### src/rtl/elevator_pkg.sv
// rtl/elevator_pkg.sv - shared state encodings, display codes and floor helpers for elevator_ctrl
package elevator_pkg;

  typedef enum logic [2:0] {
    ST_IDLE  = 3'd0,
    ST_DOOR  = 3'd1,
    ST_MOVE  = 3'd2,
    ST_HALT  = 3'd3,
    ST_FAULT = 3'd4
  } state_t;

  localparam logic [2:0] CODE_FAULT     = 3'b000;
  localparam logic [2:0] CODE_HALT      = 3'b111;
  localparam logic [2:0] CODE_STOP_BASE = 3'b000;
  localparam logic [2:0] CODE_MOVE_BASE = 3'b100;

  localparam logic [1:0] FLOOR_BOTTOM = 2'd1;

  // Floors are numbered 1..3; bit (f-1) of a call vector belongs to floor f.
  function automatic logic [2:0] floor_bit(input logic [1:0] f);
    return 3'b001 << (f - FLOOR_BOTTOM);
  endfunction

  // Call bits strictly above (up=1) or strictly below (up=0) floor f.
  function automatic logic [2:0] beyond_mask(input logic [1:0] f, input logic up);
    return up ? (3'b111 << f) : (floor_bit(f) - 3'b001);
  endfunction

  function automatic logic [2:0] code_for(input state_t s, input logic [1:0] f);
    case (s)
      ST_IDLE, ST_DOOR: return CODE_STOP_BASE | {1'b0, f};
      ST_MOVE:          return CODE_MOVE_BASE | {1'b0, f - FLOOR_BOTTOM};
      ST_HALT:          return CODE_HALT;
      default:          return CODE_FAULT;
    endcase
  endfunction

endpackage

### src/rtl/elev_timer.sv
// rtl/elev_timer.sv - loadable saturating down-counter shared by door and travel timing
module elev_timer #(
  parameter int W = 3
) (
  input  logic         clk,
  input  logic         rst,
  input  logic         load_i,
  input  logic         clr_i,
  input  logic [W-1:0] value_i,
  output logic         zero_o
);

  logic [W-1:0] cnt_q, cnt_d;

  always_comb begin
    cnt_d = cnt_q;
    if (clr_i) begin
      cnt_d = '0;
    end else if (load_i) begin
      cnt_d = value_i;
    end else if (cnt_q != '0) begin
      cnt_d = cnt_q - 1'b1;
    end
  end

  always_ff @(posedge clk) begin
    if (rst) begin
      cnt_q <= '0;
    end else begin
      cnt_q <= cnt_d;
    end
  end

  assign zero_o = (cnt_q == '0);

endmodule

### src/rtl/elevator_ctrl.sv
// rtl/elevator_ctrl.sv - 3-floor SCAN elevator controller: call latch, travel/door timing, display code
module elevator_ctrl
  import elevator_pkg::*;
#(
  parameter int TRAVEL_CYCLES = 8,
  parameter int DOOR_CYCLES   = 4
) (
  input  logic       clk,
  input  logic       rst,
  input  logic [2:0] call_req,
  input  logic       estop,
  input  logic       fault,
  output logic [2:0] floor_code,
  output logic       door_open,
  output logic       moving,
  output logic       dir_up,
  output logic [2:0] pending
);

  localparam int MAX_CYCLES = (TRAVEL_CYCLES > DOOR_CYCLES) ? TRAVEL_CYCLES : DOOR_CYCLES;
  localparam int TW         = $clog2(MAX_CYCLES);
  localparam logic [TW-1:0] TRAVEL_LOAD = TW'(TRAVEL_CYCLES - 1);
  localparam logic [TW-1:0] DOOR_LOAD   = TW'(DOOR_CYCLES - 1);

  state_t        state_q, state_d;
  logic [1:0]    floor_q, floor_d, arr_floor;
  logic          dir_q, dir_d;
  logic [2:0]    pend_q, pend_d;
  logic [2:0]    code_q, code_d;
  logic [2:0]    cur_bit, arr_bit, req;
  logic          tmr_load, tmr_clr, tmr_zero;
  logic [TW-1:0] tmr_val;

  elev_timer #(.W(TW)) u_timer (
    .clk     (clk),
    .rst     (rst),
    .load_i  (tmr_load),
    .clr_i   (tmr_clr),
    .value_i (tmr_val),
    .zero_o  (tmr_zero)
  );

  always_comb begin
    state_d   = state_q;
    floor_d   = floor_q;
    dir_d     = dir_q;
    tmr_load  = 1'b0;
    tmr_clr   = 1'b0;
    tmr_val   = DOOR_LOAD;
    cur_bit   = floor_bit(floor_q);
    arr_floor = dir_q ? floor_q + 2'd1 : floor_q - 2'd1;
    arr_bit   = floor_bit(arr_floor);
    // A current-floor call while the door is open only extends the door, it is never queued.
    req       = call_req & ((state_q == ST_DOOR) ? ~cur_bit : 3'b111);
    pend_d    = pend_q | req;

    if (fault || state_q == ST_FAULT) begin
      state_d = ST_FAULT;
      pend_d  = '0;
      tmr_clr = 1'b1;
    end else if (estop) begin
      state_d = ST_HALT;
      tmr_clr = 1'b1;
    end else begin
      case (state_q)
        // IDLE acts on already-latched calls only, giving a two-edge call-to-door latency.
        ST_IDLE: begin
          if ((pend_q & cur_bit) != '0) begin
            state_d  = ST_DOOR;
            pend_d   = pend_d & ~cur_bit;
            tmr_load = 1'b1;
          end else if ((pend_q & beyond_mask(floor_q, dir_q)) != '0) begin
            state_d  = ST_MOVE;
            tmr_load = 1'b1;
            tmr_val  = TRAVEL_LOAD;
          end else if ((pend_q & beyond_mask(floor_q, ~dir_q)) != '0) begin
            state_d  = ST_MOVE;
            dir_d    = ~dir_q;
            tmr_load = 1'b1;
            tmr_val  = TRAVEL_LOAD;
          end
        end
        ST_DOOR: begin
          if ((call_req & cur_bit) != '0) begin
            tmr_load = 1'b1;
          end else if (tmr_zero) begin
            state_d = ST_IDLE;
          end
        end
        ST_MOVE: begin
          if (tmr_zero) begin
            floor_d = arr_floor;
            if ((pend_d & arr_bit) != '0) begin
              state_d  = ST_DOOR;
              pend_d   = pend_d & ~arr_bit;
              tmr_load = 1'b1;
            end else if ((pend_d & beyond_mask(arr_floor, dir_q)) != '0) begin
              tmr_load = 1'b1;
              tmr_val  = TRAVEL_LOAD;
            end else begin
              state_d = ST_IDLE;
            end
          end
        end
        ST_HALT: begin
          state_d = ST_IDLE;
        end
        default: begin
          state_d = ST_FAULT;
        end
      endcase
    end

    code_d = code_for(state_d, floor_d);
  end

  always_ff @(posedge clk) begin
    if (rst) begin
      state_q <= ST_IDLE;
      floor_q <= FLOOR_BOTTOM;
      dir_q   <= 1'b1;
      pend_q  <= '0;
      code_q  <= code_for(ST_IDLE, FLOOR_BOTTOM);
    end else begin
      state_q <= state_d;
      floor_q <= floor_d;
      dir_q   <= dir_d;
      pend_q  <= pend_d;
      code_q  <= code_d;
    end
  end

  assign floor_code = code_q;
  assign door_open  = (state_q == ST_DOOR);
  assign moving     = (state_q == ST_MOVE);
  assign dir_up     = dir_q;
  assign pending    = pend_q;

endmodule

### config.mk
export PLATFORM = ihp-sg13g2
export DESIGN_NAME = elevator_ctrl
export DESIGN_NICKNAME = d
export VERILOG_FILES = /design/src/rtl/elevator_pkg.sv /design/src/rtl/elev_timer.sv /design/src/rtl/elevator_ctrl.sv
export SDC_FILE = /design/constraint.sdc
export NUM_CORES = 1
export LEC_CHECK = 0
export ABC_AREA = 1
export BUFFER_PORTS_ARGS = -buffer_cell sg13g2_buf_4
export CAP_MARGIN = 30
export CORE_UTILIZATION = 55
export CTS_BUF_LIST = sg13g2_buf_16
export CTS_CLUSTER_DIAMETER = 100
export DETAILED_ROUTE_END_ITERATION = 10
export HOLD_SLACK_MARGIN = 0.03
export PLACE_DENSITY = 0.76
export SYNTH_ARGS = -nofsm -noshare
export SYNTH_HDL_FRONTEND = slang
export SYNTH_HIERARCHICAL = 1
export SYNTH_SLANG_ARGS = --single-unit
### constraint.sdc
create_clock -name clk -period 1.55 [get_ports clk]
set_input_delay 0.31 -clock clk [delete_from_list [all_inputs] [get_ports clk]]
set_output_delay 0.31 -clock clk [all_outputs]
set_load 0.02 [all_outputs]
==> run summary, run 1 <==
Slew @ Worst Pin - 0.233 ns
Worst-Skew Late Latency - 0.13 ns
Die width - 98.6 um
Pins over their fanout limit - 0
Fin area - 3050 um2
Setup violations, final - 0
Tcrit/Tclk final - 96.5%
Diode count - 0
Net switching fraction of the power - 18.6%
Core Box Area - 3800 um2
Hold path cells - 2
Netlist cell types - 24
# IOs - 16
Min cycle time layout - 1.50 ns
Post-synth top flop - dfrbpq_1
Combinational share of power - 10.9%
Layout area overhead - 37.3%
WP data arrival - 1.51 ns
Compound-Gate Fraction of Synth Area - 13.6%
Post-synthesis cell count - 183
Detailed Place HPWL - 3790 um
Max Transition Viols Final - 0
Sequential share of the synthesized area - 33.1%
Reg2Reg Depth - 15
Clock network fraction of total power - 47.5%
Status - completed
RSZ-0062 raised after global routing - yes
Clk slew on worst S/H paths - 0.02 ns
Synthesized area - 2220 um2
Reg2Reg Setup Slack - 0.05 ns
Initial antenna violation count - 0
Area of placed instances - 2560 um2
1st-pass router iterations - 4
# Taps - 0
First-pass GRT wire length - 7510 um
Final ANT Viol Nets - 0
Worst hold start - u_timer/cnt_q[2]
H-Tree Depth - 2
Crit. End Element - flip-flop
Nets - 256
Syn. warnings - 4
Most used cell, CP - nand2_1
Largest family of logic cells by synthesized area - simple AND/OR/NAND/NOR gates
Avg Inst Size Synth - 12.1 um2
XOR/XNOR share of the synthesized area - 1.31%
R2r endpoint - u_timer/cnt_q[1]
CTS max path bufs - 2
Detailed-route via count - 1,435
Critical Path Fanout Max - 5
Critical Path Start Type - flip-flop
Synthesis-stage register bit count - 15
Hold Crit Endpoint - u_timer/cnt_q[2]
GR Util All Layers - 7.43%
Hold buffer count at CTS - 0
Largest net degree at the start of global routing - 9
Max-cap violation count - 0
Final Hold Fails - 0
Leakage - 72.0 nW
Largest cells by area after synthesis - dfrbpq_1 (33%), nand2_1 (12%), a21oi_1 (6.9%)
HP Class - reg2reg
Simple-gate share of the synthesized area - 41.5%
Fmax - 0.668 GHz
DR DRC count - 0
Num rows - 16
Share of layout cells above drive strength 1 - 28.6%
Initial Util - 58.4%
Crit-path cells - inv_4, nor3_2, buf_8, nand2_2, nand2_1, nand2_1, nand2_1, nand3_1, a221oi_1, a21oi_2, buf_2, nand2_1, inv_1, a21oi_2, nor2_2
Int Power - 0.00106 W
Sequential Area - 740 um2
Yosys top cell area share - 33.1%
Cell family with most CP delay - simple AND/OR/NAND/NOR gates
Post-synthesis mux area share - 0%
Port Buffers - 15
Total routed wirelength - 5160 um
WP data required - 1.57 ns
Post-synth top area cell - dfrbpq_1
Multi-input logic area - 1320 um2
Reg2reg start - state_q[0]
Gpl congestion - 0.461
Clock skew - 0.00297 ns
CTS tree - done
Vias per std cell - 5.79
Die area - 9720 um2
Vias in the first global route - 1,252
WS Path Type - reg2reg
Routed len/inst - 20.8 um
Slew HR - 90.7%
Clock buffer count from CTS - 5
Most frequent cell after synthesis - nand2_1
Die H - 98.6 um
Max stage delay on crit path - 0.20 ns
Clk sinks - 15
Initial DRC count - 196
Commonest cells post-synth - nand2_1 (36), inv_1 (19), nor2_1 (18)
VDD IR max - 2.60 mV
Flop pwr share - 41.5%
WP buf/inv - 4
Psw - 0.000242 W
CTS root buffer - buf_16
Power per cell area - 426 nW/um2
Tot Pwr - 0.00130 W
# fillers - 156
Slowest cell on crit path - a221oi_1
Grt total ovfl - 0
[layout by cell type, fill, tap and decap left out, types with 3 or more instances in the layout]
cell and n:
buf_2 3, buf_4 15, nand2_1 29, tiehi 17, nand4_1 5, a21oi_2 6, nor3_1 6, buf_16 5
nand2_2 18, nand3_1 14, dfrbpq_2 3, nor2_2 9, buf_1 26, dfrbpq_1 12, a21oi_1 13, o21ai_1 10
nand2b_1 4, nor3_2 3, nor2_1 15, inv_1 19, inv_2 5
[metrics by stage]
stage	hold WS [ns]	setup TNS, ns	setup slack (ns)	utilization, %	cells
detailed placement	0.324	-0.127	-0.0638	67.3	222
finish	0.331	0	0.0540	80.2	248
global route	0.342	-0.263	-0.0725	80.2	248
CTS	0.317	0	0.00193	73.7	228
floorplan	0.284	0	0.0841	-	198
global placement	0.318	-0.0369	-0.0187	67.3	222
[worst reg2reg max path, delay by kind of cell, from the launching register on]
kind,cells,stage delay (ns)
DFF,1,0.19
buffers and inverters,4,0.28
and+or+nand+nor,8,0.52
AOI/OAI and AO/OA,3,0.37
[kinds of logic (layout without fill, tap and decap cells)]
| group | Yosys count | after routing |
|---|---|---|
| other | 2 | 17 |
| buffers and inverters | 27 | 77 |
| AO/OA/AOI/OAI | 31 | 31 |
| XOR/XNOR | 2 | 2 |
| AND/OR/NAND/NOR | 106 | 106 |
| flip-flops | 15 | 15 |
[metal layers]
layer | GRT usage (%) | share of wire [%] | wire length [um]
Metal5 | 0 | 0 | 0
Metal2 | 19.5 | 50 | 2580
Metal3 | 10.9 | 40 | 2060
Metal4 | 0.412 | 10 | 522
[how the worst max path moves through the flow]
| stage | startpoint | end | slack, ns | cells past startpoint |
|---|---|---|---|---|
| after floorplan | state_q[1] | u_timer/cnt_q[1] | 0.08 | 13 |
| after global placement | floor_q[1] | u_timer/cnt_q[0] | -0.02 | 14 |
| after detailed placement | floor_q[1] | u_timer/cnt_q[1] | -0.06 | 14 |
| after CTS | state_q[0] | u_timer/cnt_q[1] | 0.002 | 13 |
| after global routing | floor_q[1] | u_timer/cnt_q[2] | -0.07 | 13 |
| final | state_q[0] | u_timer/cnt_q[1] | 0.05 | 15 |
[final cells by class]
class	instances	area share, %
Multi-Input combinational cell	139	43.2
Sequential cell	15	24.3
Timing Repair Buffer	46	15.8
Clock buffer	5	7.43
Inverter	25	5.11
Tie cell	17	4.04
Clock inverter	1	0.178
[repair_timing]
action	in CTS	in global routing
endpoints found under the hold margin	0	0
setup buffers	0	20
pin swaps	0	10
resized for setup	3	22
endpoints found under the setup margin	2	6
[power by group through the flow]
| stage | combinational [W] | clock [W] | sequential (W) |
|---|---|---|---|
| final | 0.000142 | 0.000618 | 0.000540 |
| after global routing | 0.000157 | 0.000651 | 0.000541 |
| after CTS | 0.000123 | 0.000627 | 0.000539 |
| after detailed placement | 0.000122 | 0 | 0.000542 |
| after global placement | 0.000120 | 0 | 0.000542 |
| after floorplan | 0.0000772 | 0 | 0.000545 |
[sequential cells by signal, summed over array words and instances (netlist names)]
register,flops
dir_up,1
u_timer/cnt_q,3
state_q,3
floor_code,3
floor_q,2
pending,3
No activity file was read; power rests on OpenSTA's default activity.
==> run 2, diff against run 1 <==
Settings changed: RECOVER_POWER from default to 100.
==> run summary, run 2 (synthesis gave the netlist of run 1 again) <==
Diode count - 0
Die H - 98.6 um
CTS tree - done
1st-pass router iterations - 4
Grt total ovfl - 0
Detailed Place HPWL - 3790 um
Port Buffers - 15
Post-Route Utilization - 79.3%
Crit. End Element - flip-flop
HP Class - reg2reg
Final setup margin - 0.0506 ns
H-Tree Depth - 2
Commonest non-fill, non-tap cell in the layout - buf_1
Fmax - 0.667 GHz
Clock skew - 0.00291 ns
Detailed-route via count - 1,430
Largest net degree at the start of global routing - 9
Share of layout cells above drive strength 1 - 26.6%
Initial antenna violation count - 0
Slew HR - 90.7%
VDD IR max - 2.60 mV
Leakage - 72.7 nW
DR DRC count - 0
Max-cap violation count - 0
Vias in the first global route - 1,252
Max Transition Viols Final - 0
Worst hold start - u_timer/cnt_q[2]
Initial DRC count - 189
Critical Path Start Type - flip-flop
Gpl congestion - 0.461
Hold buffer count at CTS - 0
CTS root buffer - buf_16
WP data arrival - 1.51 ns
Die area - 9720 um2
Layout area overhead - 35.7%
Routed len/inst - 20.9 um
CP startpoint - state_q[0]
Clk slew on worst S/H paths - 0.02 ns
Initial Util - 58.4%
Power per cell area - 430 nW/um2
Reg2reg start - state_q[0]
Die width - 98.6 um
GR Util All Layers - 7.43%
Critical Path Fanout Max - 5
# Taps - 0
WS Path Type - reg2reg
Worst-Skew Late Latency - 0.13 ns
Pins over their fanout limit - 0
Worst setup path endpoint - u_timer/cnt_q[0]
First-pass GRT wire length - 7510 um
Total routed wirelength - 5170 um
Final ANT Viol Nets - 0
Core Box Area - 3800 um2
Clock buffer count from CTS - 5
Most frequent cells in the layout - buf_1 (31), nand2_1 (29), inv_1 (19), nand2_2 (18), tiehi (17)
Nets - 256
Num rows - 16
CTS max path bufs - 2
Reg2Reg Setup Slack - 0.05 ns
RSZ-0062 raised after global routing - yes
Setup violations, final - 0
Reg2Reg Depth - 14
Vias per std cell - 5.77
Status - completed
Min cycle time layout - 1.50 ns
# IOs - 16
R2r endpoint - u_timer/cnt_q[0]
Tcrit/Tclk final - 96.7%
Setup WS pre-CTS - -0.0638 ns
WP data required - 1.56 ns
Slew @ Worst Pin - 0.233 ns
Final Hold Fails - 0
Clk sinks - 15
==> run 2: cell count changes in the layout (fill, tap and decap cells not counted) <==
cell   delta
buf_4     -5
buf_1     +5
==> run 2: area by class of cell <==
class	count	area, um2
Multi-Input combinational cell	139	1320
Fill cell	161	787
Sequential cell	15	740
Timing Repair Buffer	46	445
Clock buffer	5	227
Inverter	25	156
Tie cell	17	123
Clock inverter	1	5.44
==> run 2: through the flow <==
stage	instance area [um2]	TNS [ns]	std cells	power [W]	hold slack, ns
detailed placement	2560	-0.127	222	0.000664	0.324
global placement	2560	-0.0369	222	0.000661	0.318
global route	3020	-0.263	248	0.00134	0.342
CTS	2800	0	228	0.00129	0.317
finish	3020	0	248	0.00130	0.334
floorplan	2330	0	198	0.000622	0.284
==> run 2: repair_timing <==
item	4_1_cts	5_1_grt
setup endpoints to repair	2	6
setup buffers	0	20
gates cloned	0	0
pin swaps	0	10
resized for setup	3	22
==> run 2: critical path: stages, from the launching register on <==
cell      delay, ns
dfrbpq_2       0.19
inv_4          0.04
nor3_2         0.11
buf_8          0.11
nand2_2        0.06
nand2_1        0.04
nand2_1        0.06
nand2_1        0.05
nand3_1        0.13
a221oi_1       0.20
a21oi_2        0.11
inv_2          0.05
nand3b_1       0.12
nand2_2        0.07
nor2_1         0.04
==> run 2: per-layer routing <==
metal / share of wire [%] / wire length, um / global-route usage, % / vias up
Metal2: 51 / 2620 / 19.5 / 624
Metal3: 40 / 2050 / 10.9 / 83
Metal4: 9.6 / 499 / 0.412 / 0
Metal5: 0 / 0 / 0 / -
Metal1: - / - / - / 723
==> run 2: worst min path at each step <==
| stage | end | cells after the start |
|---|---|---|
| after global routing | floor_q[1] | 2 |
| after detailed placement | u_timer/cnt_q[2] | 2 |
| after CTS | u_timer/cnt_q[2] | 2 |
| final | u_timer/cnt_q[2] | 2 |
| after global placement | u_timer/cnt_q[2] | 2 |
| after floorplan | u_timer/cnt_q[2] | 2 |
==> run 2: power breakdown <==
part           internal, W  switching [W]
clock             0.000470       0.000148
sequential        0.000533     0.00000703
combinational    0.0000522      0.0000861
==> run 3, diff against run 2 <==
Settings changed: ABC_AREA 1 to default.
==> run summary, run 3 <==
Grt total ovfl - 0
1st-pass router iterations - 4
Clk sinks - 15
Critical Path Fanout Max - 8
RSZ-0062 raised after global routing - no
Commonest cells post-synth - nor2_1 (17), dfrbpq_1 (15), inv_1 (14), o21ai_1 (14), a21oi_1 (13)
Post-synth top flop - dfrbpq_1
Sequential share of the synthesized area - 32.0%
Initial Util - 59.0%
WP data arrival - 1.43 ns
Core Box Area - 3890 um2
Vias per std cell - 6.12
Slowest cell on crit path - dfrbpq_1
VDD IR max - 2.18 mV
Power per cell area - 464 nW/um2
Hold buffer count at CTS - 0
Die area - 9920 um2
Num rows - 16
Most used cell, CP - a21oi_2
Fmax - 0.703 GHz
Worst hold start - u_timer/cnt_q[2]
Fin Setup TNS - 0 ns
Largest net degree at the start of global routing - 9
Netlist cell types - 35
Initial DRC count - 118
Most frequent cell after synthesis - nor2_1
Reg2Reg Depth - 9
R2r endpoint - u_timer/cnt_q[0]
Setup violations, final - 0
Clock buffer count from CTS - 5
Clock network fraction of total power - 48.2%
Slew @ Worst Pin - 0.200 ns
Clock skew - 0.00236 ns
Crit-path cells - nor2b_2, nand4_1, a21oi_2, nand3_1, nand2_1, a21oi_2, nor2_1, o21ai_1, a21oi_1
Total routed wirelength - 4730 um
Psw - 0.000239 W
Post-synthesis cell count - 173
CTS tree - done
Share of layout cells above drive strength 1 - 8.88%
Final ANT Viol Nets - 0
Int Power - 0.00105 W
Layout area overhead - 21.3%
Avg Inst Size Synth - 13.3 um2
Min cycle time layout - 1.42 ns
Reg2reg start - floor_q[0]
GR Util All Layers - 7.30%
Area of placed instances - 2610 um2
Combinational share of power - 9.9%
Status - completed
First-pass GRT wire length - 7860 um
Die width - 99.6 um
Routed len/inst - 22.1 um
Largest cells by area after synthesis - dfrbpq_1 (32%), o21ai_1 (5.5%), nor2_1 (5.4%)
CTS max path bufs - 2
Max Transition Viols Final - 0
Detailed-route via count - 1,309
H-Tree Depth - 2
Synthesis-stage register bit count - 15
Max-cap violation count - 0
Leakage - 84.2 nW
Post-synth top area cell - dfrbpq_1
Final Hold Fails - 0
Fin area - 2780 um2
WP data required - 1.55 ns
Cell family with most CP delay - simple AND/OR/NAND/NOR gates
Die H - 99.6 um
# IOs - 16
Vias in the first global route - 1,306
# Taps - 0
Most frequent cells in the layout - nor2_1 (18), tiehi (17), buf_1 (17), inv_1 (15), dfrbpq_1 (15)
Gpl congestion - 0.451
Max stage delay on crit path - 0.27 ns
Reg2Reg Setup Slack - 0.13 ns
Commonest non-fill, non-tap cell in the layout - nor2_1
Pins over their fanout limit - 0
Diode count - 0
Net switching fraction of the power - 18.5%
Port Buffers - 15
Yosys top cell area share - 32.0%
Critical Path Start Type - flip-flop
WP buf/inv - 0
HP Class - reg2reg
DR DRC count - 0
Synthesized area - 2300 um2
Clk slew on worst S/H paths - 0.02 ns
Hold path cells - 2
Tcrit/Tclk final - 91.7%
Detailed Place HPWL - 3790 um
Syn. warnings - 4
Hold Crit Endpoint - u_timer/cnt_q[1]
Initial antenna violation count - 0
Flop pwr share - 41.9%
CTS root buffer - buf_16
Slew HR - 92.0%
Crit. End Element - flip-flop
Hold slack - 0.341 ns
WS Path Type - reg2reg
Nets - 222
Worst-Skew Late Latency - 0.13 ns
-- run 3: changes by cell type after synthesis, sizes merged, moves of 4 or more --
| cell | delta |
|---|---|
| nand3 | -6 |
| buf | +4 |
| nor2b | +9 |
| a21o | +6 |
| a21oi | -5 |
| nor2 | -6 |
| nand2 | -34 |
| inv | -11 |
| o21ai | +4 |
| a22oi | +5 |
-- run 3: what timing repair did --
item                                    CTS  global route
setup buffers                             0             0
endpoints found under the setup margin    0             3
gates resized for setup                   0             1
-- run 3: how the worst max path moves through the flow --
stage                      from                to  slack, ns  cells past startpoint
finish               floor_q[0]  u_timer/cnt_q[0]       0.13                      9
global route         floor_q[1]  u_timer/cnt_q[2]       0.01                     10
CTS                  floor_q[0]  u_timer/cnt_q[0]       0.09                      9
detailed placement  call_req[1]  u_timer/cnt_q[2]       0.09                     10
global placement    call_req[1]  u_timer/cnt_q[2]       0.15                     10
floorplan                dir_up  u_timer/cnt_q[2]       0.29                      9
-- run 3: logic make-up after synthesis --
| group | count (synthesis) | synth area share, % |
|---|---|---|
| AO/OA/AOI/OAI | 44 | 20.2 |
| flip-flops | 15 | 32.0 |
| other | 2 | 0.632 |
| AND/OR/NAND/NOR | 82 | 32.3 |
| XOR/XNOR | 7 | 4.43 |
| buffers and inverters | 20 | 8.06 |
| multiplexers | 3 | 2.37 |
-- run 3: power by group through the flow --
stage | Sequential [W] | Combinational [W] | Clock [W]
global placement | 0.000544 | 0.000128 | 0
finish | 0.000541 | 0.000128 | 0.000623
detailed placement | 0.000545 | 0.000131 | 0
CTS | 0.000541 | 0.000132 | 0.000626
global route | 0.000542 | 0.000141 | 0.000648
floorplan | 0.000547 | 0.0000839 | 0
-- run 3: final cells by class --
class / instances / area, um2
multi-input combinational: 136 / 1360
fill: 197 / 1110
sequential: 15 / 735
timing repair buffer: 26 / 258
clock buffer: 5 / 227
tie: 17 / 123
inverter: 14 / 76.2
clock inverter: 1 / 5.44
-- run 3: worst min-delay path, delay by kind of cell (launching register included) --
kind / cells / cell delay, ns
simple gates: 1 / 0.06
compound gates: 1 / 0.06
flops: 1 / 0.19
-- run 3: metal layers --
layer	global-route usage, %	part of all wire, %	routed length (um)
Metal5	0	0	0
Metal4	0	4.4	208
Metal3	11.1	44	2100
Metal2	19.1	51	2420
-- run 3: stage by stage --
stage | cells | setup slack, ns | utilization (%) | power, W
2_1_floorplan | 188 | 0.292 | - | 0.000631
3_3_place_gp | 208 | 0.154 | 67.1 | 0.000672
3_5_place_dp | 208 | 0.0864 | 67.1 | 0.000675
4_1_cts | 214 | 0.0928 | 73.1 | 0.00130
5_1_grt | 214 | 0.0142 | 71.5 | 0.00133
6_report | 214 | 0.128 | 71.5 | 0.00129
